<file path="src/rtl/program_loader.sv">
// program_loader: receives a length-prefixed byte stream, writes the program
// bytes into a 16-entry RAM at addresses 0..N-1 and holds the CPU in clear
// until the final write has completed.
// Optional feature: define CHECKSUM_EN to require a trailing checksum byte
// (8-bit sum of the program bytes); a mismatch aborts into ERR.
`timescale 1ns/1ps

module program_loader (
  input  logic       clk,
  input  logic       clr,
  input  logic [7:0] in_data,
  input  logic       in_valid,
  output logic       in_ready,
  input  logic       start,
  output logic [3:0] ram_addr,
  output logic [7:0] ram_data,
  output logic       ram_we,
  output logic       cpu_clr,
  output logic       done,
  output logic       err
);

`ifdef CHECKSUM_EN
  typedef enum logic [2:0] {S_IDLE, S_LOAD, S_CHECK, S_DONE, S_ERR} state_t;
`else
  typedef enum logic [2:0] {S_IDLE, S_LOAD, S_DONE, S_ERR} state_t;
`endif

  state_t     r_state;
  state_t     w_next;
  logic [3:0] r_cnt;       // next RAM address to write
  logic [3:0] r_last;      // N-1, address of the final program byte
  logic [3:0] r_ram_addr;
  logic [7:0] r_ram_data;
  logic       r_ram_we;
  logic       r_cpu_clr;
  logic       w_accept;
  logic [4:0] w_len;
  logic       w_len_ok;
  logic       w_last_byte;
`ifdef CHECKSUM_EN
  logic [7:0] r_sum;
`endif

  // The loader takes bytes only while a load is in progress or pending.
  always_comb begin
    in_ready = 1'b0;
    case (r_state)
      S_IDLE, S_LOAD: in_ready = 1'b1;
`ifdef CHECKSUM_EN
      S_CHECK:        in_ready = 1'b1;
`endif
      default:        in_ready = 1'b0;
    endcase
  end

  assign w_accept    = in_valid & in_ready;
  assign w_len       = in_data[4:0];
  assign w_len_ok    = (w_len != 5'd0) && (w_len <= 5'd16);
  assign w_last_byte = (r_cnt == r_last);

  // Next-state decode for the load sequence.
  always_comb begin
    // NOTE: every combinational output gets a default first so no path can
    // leave it unassigned and infer a latch.
    w_next = r_state;
    case (r_state)
      S_IDLE: begin
        if (w_accept) w_next = w_len_ok ? S_LOAD : S_ERR;
      end
      S_LOAD: begin
        if (w_accept && w_last_byte) begin
`ifdef CHECKSUM_EN
          w_next = S_CHECK;
`else
          w_next = S_DONE;
`endif
        end
      end
`ifdef CHECKSUM_EN
      S_CHECK: begin
        if (w_accept) w_next = (in_data == r_sum) ? S_DONE : S_ERR;
      end
`endif
      S_DONE, S_ERR: begin
        if (start) w_next = S_IDLE;
      end
      default: w_next = S_IDLE;
    endcase
  end

  // State register; clr overrides any handshake or start on the same edge.
  always_ff @(posedge clk) begin
    // NOTE: sequential state uses non-blocking assignments so every register
    // samples pre-edge values regardless of statement order.
    if (clr) r_state <= S_IDLE;
    else     r_state <= w_next;
  end

  // Address counter and registered RAM write port.
  always_ff @(posedge clk) begin
    // NOTE: the write port and counter are reset explicitly because a load
    // abandoned by clr must not leave a pending strobe or a stale address.
    if (clr) begin
      r_cnt      <= 4'd0;
      r_last     <= 4'd0;
      r_ram_addr <= 4'd0;
      r_ram_data <= 8'd0;
      r_ram_we   <= 1'b0;
    end else begin
      r_ram_we <= 1'b0;
      if (w_accept && r_state == S_IDLE) begin
        r_cnt  <= 4'd0;
        r_last <= w_len[3:0] - 4'd1;  // N=16 encodes as 0, minus 1 gives 15
      end else if (w_accept && r_state == S_LOAD) begin
        r_ram_addr <= r_cnt;
        r_ram_data <= in_data;
        r_ram_we   <= 1'b1;
        r_cnt      <= r_cnt + 4'd1;
      end
    end
  end

`ifdef CHECKSUM_EN
  // Running mod-256 sum of the program bytes, restarted by each length byte.
  always_ff @(posedge clk) begin
    if (clr) begin
      r_sum <= 8'd0;
    end else if (w_accept && r_state == S_IDLE) begin
      r_sum <= 8'd0;
    end else if (w_accept && r_state == S_LOAD) begin
      r_sum <= r_sum + in_data;
    end
  end
`endif

  // CPU clear: released one edge after DONE is entered (after the last write
  // strobe), re-asserted on the same edge that start leaves DONE.
  always_ff @(posedge clk) begin
    if (clr) r_cpu_clr <= 1'b1;
    else     r_cpu_clr <= !((r_state == S_DONE) && (w_next == S_DONE));
  end

  assign ram_addr = r_ram_addr;
  assign ram_data = r_ram_data;
  assign ram_we   = r_ram_we;
  assign cpu_clr  = r_cpu_clr;
  assign done     = ~r_cpu_clr;
  assign err      = (r_state == S_ERR);

endmodule

</file>
<file path="config.mk">
export PLATFORM = ihp-sg13g2
export DESIGN_NAME = program_loader
export DESIGN_NICKNAME = d
export VERILOG_FILES = /design/src/rtl/program_loader.sv
export SDC_FILE = /design/constraint.sdc
export NUM_CORES = 1
export LEC_CHECK = 0
export ABC_AREA = 1
export BUFFER_PORTS_ARGS = -buffer_cell sg13g2_buf_2
export CORE_MARGIN = 24
export CORE_UTILIZATION = 47
export DETAILED_ROUTE_END_ITERATION = 10
export PLACE_DENSITY = 0.86
export SYNTH_ARGS = -nofsm -noshare
export SYNTH_HDL_FRONTEND = slang
export SYNTH_SLANG_ARGS = --single-unit
</file>
<file path="constraint.sdc">
create_clock -name clk -period 0.8 [get_ports clk]
set_input_delay 0 -clock clk [delete_from_list [all_inputs] [get_ports clk]]
set_output_delay 0 -clock clk [all_outputs]
set_load 0.01 [all_outputs]
</file>
; Yosys cells after proc, flatten, opt, wreduce, memory -nomap -nowiden
; Index checks and enable logic that the tools add are counted.
[classes]
addsub = 2
n_lt_le_gt_ge = 1
n_eq_ne = 5
n_mux = 7
bitwise_logic = 3
reduce_logical = 12
[ops]
columns = operator, count
row1 = $eq A3 B2 Y1 const B, 3
row2 = $mux W3, 3
row3 = $pmux W3 S3, 1
row4 = $reduce_or A2 Y1, 3
row5 = $le A5 B5 Y1 const B, 1
row6 = $logic_and A1 B1 Y1, 5
row7 = $reduce_bool A5 Y1, 1
row8 = $add A4 B1 Y4 const B, 1
row9 = $eq A4 B4 Y1, 1
row10 = $sub A4 B1 Y4 const B, 1
row11 = $eq A3 B1 Y1 const B, 1
row12 = $logic_not A3 Y1, 1
row13 = $mux W1, 2
row14 = $mux W2, 1
row15 = $not A1 Y1, 2
row16 = $reduce_and A2 Y1, 1
row17 = $and A1 B1 Y1, 1
row18 = $logic_not A1 Y1, 1
[totals]
reg_bits = 25
output_inout_bits = 17
elab_cells = 37

; Logic depth before layout (Yosys ltp)
[depth]
word_depth = 10
mapped_depth = 7
mapped_depth_nobuf = 7

; Least setup slack after synthesis
; No wires, ideal clock.
[synth_timing]
kind = flip-flop to flip-flop
startpoint = register r_state[1]
endpoint = register r_cnt[3]
setup_ns = 0.128
t_arrival_ns = 0.701
required_ns = 0.672
path_slack_ns = -0.029
stages_incl_launch_ff = 8
period_less_slack_ns = 0.829
path_cell_list = dfrbpq_1 inv_2 nand2_2 nor2_2 inv_2 nor3_2 and2_1 nor3_2
[synth_between]
elab_chain_cells = 6
elab_cells_between_ends = 8
cone_classes = eq/ne: 1 / mux: 1 / bitwise: 1 / reduce/logical: 5
[synth_lines]
columns = element, line
row1 = start: declaration, 29  ; state_t r_state;
row2 = start signal: assignment, 97  ; else r_state <= w_next;
row3 = $eq A3 B1 Y1 / $logic_not A3 Y1 (equally long branches), 48  ; case (r_state)
row4 = $reduce_or A2 Y1 *, 48
row5 = $mux W1 *, 48
row6 = named net in_ready, 13  ; output logic in_ready,
row7 = $and A1 B1 Y1 *, 57  ; assign w_accept = in_valid & in_ready;
row8 = $logic_and A1 B1 Y1, 112  ; if (w_accept && r_state == S_IDLE) begin
row9 = $reduce_or A2 Y1 (no source line), n/a
row10 = end signal: assignment, 119  ; r_cnt <= r_cnt + 4'd1;
row11 = end: declaration, 31  ; logic [3:0] r_cnt;
; The timed path passes the listed nets; every way through them passes the cells marked *.
; A chain may end at the register's enable or synchronous reset.

; Final worst setup path
[layout_timing]
startpoint = register r_state[1]
endpoint = register r_ram_data[3] (netlist: ram_data[3])
[layout_between]
elab_chain_cells = 7
elab_cells_between_ends = 9
cone_classes = eq/ne: 1 / mux: 1 / bitwise: 2 / reduce/logical: 5
[layout_lines]
columns = element, line
row1 = $eq A3 B1 Y1 / $logic_not A3 Y1 (equally long branches), "48, 115, 112"
row2 = $reduce_or A2 Y1, 48
row3 = $mux W1, 48
row4 = $and A1 B1 Y1, 57
row5 = $logic_and A1 B1 Y1, 112
row6 = $not A1 Y1 (no source line), n/a
row7 = $reduce_and A2 Y1 (no source line) *, n/a
row8 = end signal: assignment, 117  ; r_ram_data <= in_data;
row9 = end: declaration, 34  ; logic [7:0] r_ram_data;
; Every way passes the cells marked *; elsewhere a longest branch is shown, timed or not.

==> metrics.cfg <==
[final_layout]
fraction_of_layout_cells_with_a_size_suffix_above_1_pct=29.95
num_antenna_cells=0
syn_to_final_growth_pct=44.62
postLayoutCoreUtil_pct=74.22
final_nets=228

[sta]
final-max-slew-violation-count=0
finalHoldViolations=0
period_share_pct=114.6
final_setup_viols=22
clock-skew-final_ns=0.003961
worst_pin_slew_ns=0.1687
fin_setup_tns_ns=-1.688
timing.final.crit_period_ns=0.9168
final_critical_path_setup_slack_ns=-0.1168
drv_fanout=0
whs_ns=0.02024
rsz0062_at_grt=true
max-slew-margin-rel_pct=93.27
max_clock_freq_ghz=1.091

[die]
n_tap_cell=0
number_of_top_level_pins=29
core_um2=3977
floorplan.die_area_um2=12970
initial_core_util_pct=51.32
die_width_um=113.9
fp.dieH_um=113.9
placementRows=16

[global_route]
grt_pass1_wl_mm=6.660
groute.usage.overall_pct=4.754
maximum_number_of_pins_on_one_net_before_global_route_repair=9
via_count_of_the_first_global_routing_pass=1110
grt.overflow.total=0
antenna_found_initial=0

[setup_path]
worst_setup_path_start_kind=register
timing_worst_setup_path_type=reg -> reg
cp.arrival_ns=1.00
r2r_cells=7
cp_data_required_time_ns=0.88
endpoint_kind=register
worstReg2RegStart=r_state[1]
reg2reg_slack_ns=-0.12
worst_r2r_endpoint=ram_data[3]
crit_path_max_fanout=6

[placed_design]
port_buffers=28
gp_congestion=0.5000
dp_worst_setup_slack_ns=-0.05885
dp_hpwl_mm=3.241

[logic_synthesis]
synth-warning-count=1
synth_top_flop_cell=sg13g2_dfrbpq_1
part_of_the_yosys_area_used_for_sequential_elements_pct=57.60
synth.largest_area_cell=sg13g2_dfrbpq_1
ranking_of_synthesized_cells_by_area=sg13g2_dfrbpq_1 58%, sg13g2_a21oi_1 8.4%, sg13g2_o21ai_1 7.6%
average_instance_area_after_synthesis_um2=16.33
synth_top_cells_by_count=24 x sg13g2_dfrbpq_1, 19 x sg13g2_a21oi_1, 18 x sg13g2_inv_1
synth_cell_types=21
yosysMostFrequentCell=sg13g2_dfrbpq_1
synth_cells=125
syn-cell-area_um2=2041
netlist.area_leader.share_pct=57.60
synth_seq_cells=24

[route]
detail_route.wirelength.metal2_mm=2.324
routed-via-count=1081
drt_wl_total_mm=4.337
drt_drc_violations_left=0
avgRoutedWirePerCell_um=19.99
ant_nets=0
metal4_length_um=69
firstDrtPassIters=4
number_of_drc_markers_in_iteration_0=80
detailroute.wirelength.metal3_mm=1.943
route.detailed.vias_per_inst=4.982

[clock_tree]
htreeDepth=2
clockRootBuffer=sg13g2_buf_2
cts_buffer_depth=2
cts.clk_slew.worst_paths_ns=0.07
numClockSinks=24
cts_buffers=5
worstSkewPairLatency_ns=0.20
cts_tree=done

[min_path]
hold_depth=3
worst_hold_path.endpoint=ram_data[2]
hp-class=in -> reg
hold_start=in_data[2]

[flow_run]
maxCapViolCount=0

[power_and_ir_drop]
p_leak_uw=0.08276
vdd_drop_max_v=0.009307
power_per_cell_area_nw_per_um2=848.6
overall_power_consumption_uw=2505

[outcome]
failing_checks=negative setup slack
status=finished with violations

worst max-delay path, stage by stage (launching register included):
cell and delay [ns]:
sg13g2_dfrbpq_2 0.21, sg13g2_inv_4 0.03, sg13g2_nand2_2 0.06, sg13g2_nor2_2 0.10, sg13g2_buf_2 0.13, sg13g2_buf_4 0.11
sg13g2_o21ai_1 0.06, sg13g2_a21oi_1 0.08
placed cells by master (no fill, tap or decap), drive strengths merged, types with 3 or more instances in the layout:
master,instances
inv,20
nor3,7
nor2,11
dlygate4sd3,9
o21ai,17
xnor2,5
nand2,9
dfrbpq,24
nand3,3
a21oi,19
tiehi,24
buf,63
stage by stage:
stage                     instance area (µm²)  instances
after detailed placement                 2584        192
after global routing                     2952        217
final                                    2952        217
after CTS                                2821        211
after floorplan                          2210        148
after global placement                   2584        192
power breakdown:
| group | internal [µW] | switching [µW] |
|---|---|---|
| Sequential | 1710 | 30.6 |
| Combinational | 165 | 183 |
| Clock | 167 | 251 |
logic make-up after synthesis:
logic type,count (synthesis),share of synthesized area [%]
AO/OA/AOI/OAI,36,16.00
flip-flops,24,57.60
XOR/XNOR,6,4.267
AND/OR/NAND/NOR,35,15.11
other,1,0.3556
buffers and inverters,23,6.667
sequential cells by signal, indices dropped and copies added (netlist names):
signal / cells
r_state: 2
ram_data: 8
cpu_clr: 1
ram_we: 1
r_cnt: 4
ram_addr: 4
r_last: 4
how the worst max path moves through the flow:
stage                  endpoint  startpoint  slack, ns  cells after the start
finish              ram_data[3]  r_state[1]      -0.12                      7
global route        ram_data[3]  r_state[1]      -0.19                      7
CTS                    r_cnt[3]  r_state[1]      -0.06                      7
detailed placement  ram_data[3]  r_state[1]      -0.06                      6
global placement       r_cnt[3]  r_state[1]      -0.01                      7
floorplan              r_cnt[3]  r_state[1]      -0.02                      7
per-layer routing:
metal / GRT usage [%] / part of all wire [%] / up-vias
Metal2: 11.54 / 54 / 484
Metal1: - / - / 580
Metal5: 0 / 0 / -
Metal3: 7.885 / 45 / 17
Metal4: 0 / 1.6 / 0
timing repair:
action / in CTS / in global routing
endpoints found under the hold margin: 10 / 1
endpoints found under the setup margin: 23 / 25
hold buffers: 8 / 1
gates resized for setup: 7 / 18
gates cloned: 0 / 0
setup buffers: 3 / 5
pin swaps: 1 / 7
final cells by class:
cell class	count	area (µm²)
clock buffer	8	67.13
timing repair buffer	64	642.3
tie	24	174.2
inverter	20	117.9
multi-input combinational	77	765.7
sequential	24	1185
fill	181	1025
Note: power is estimated with default switching activity, not from simulation.
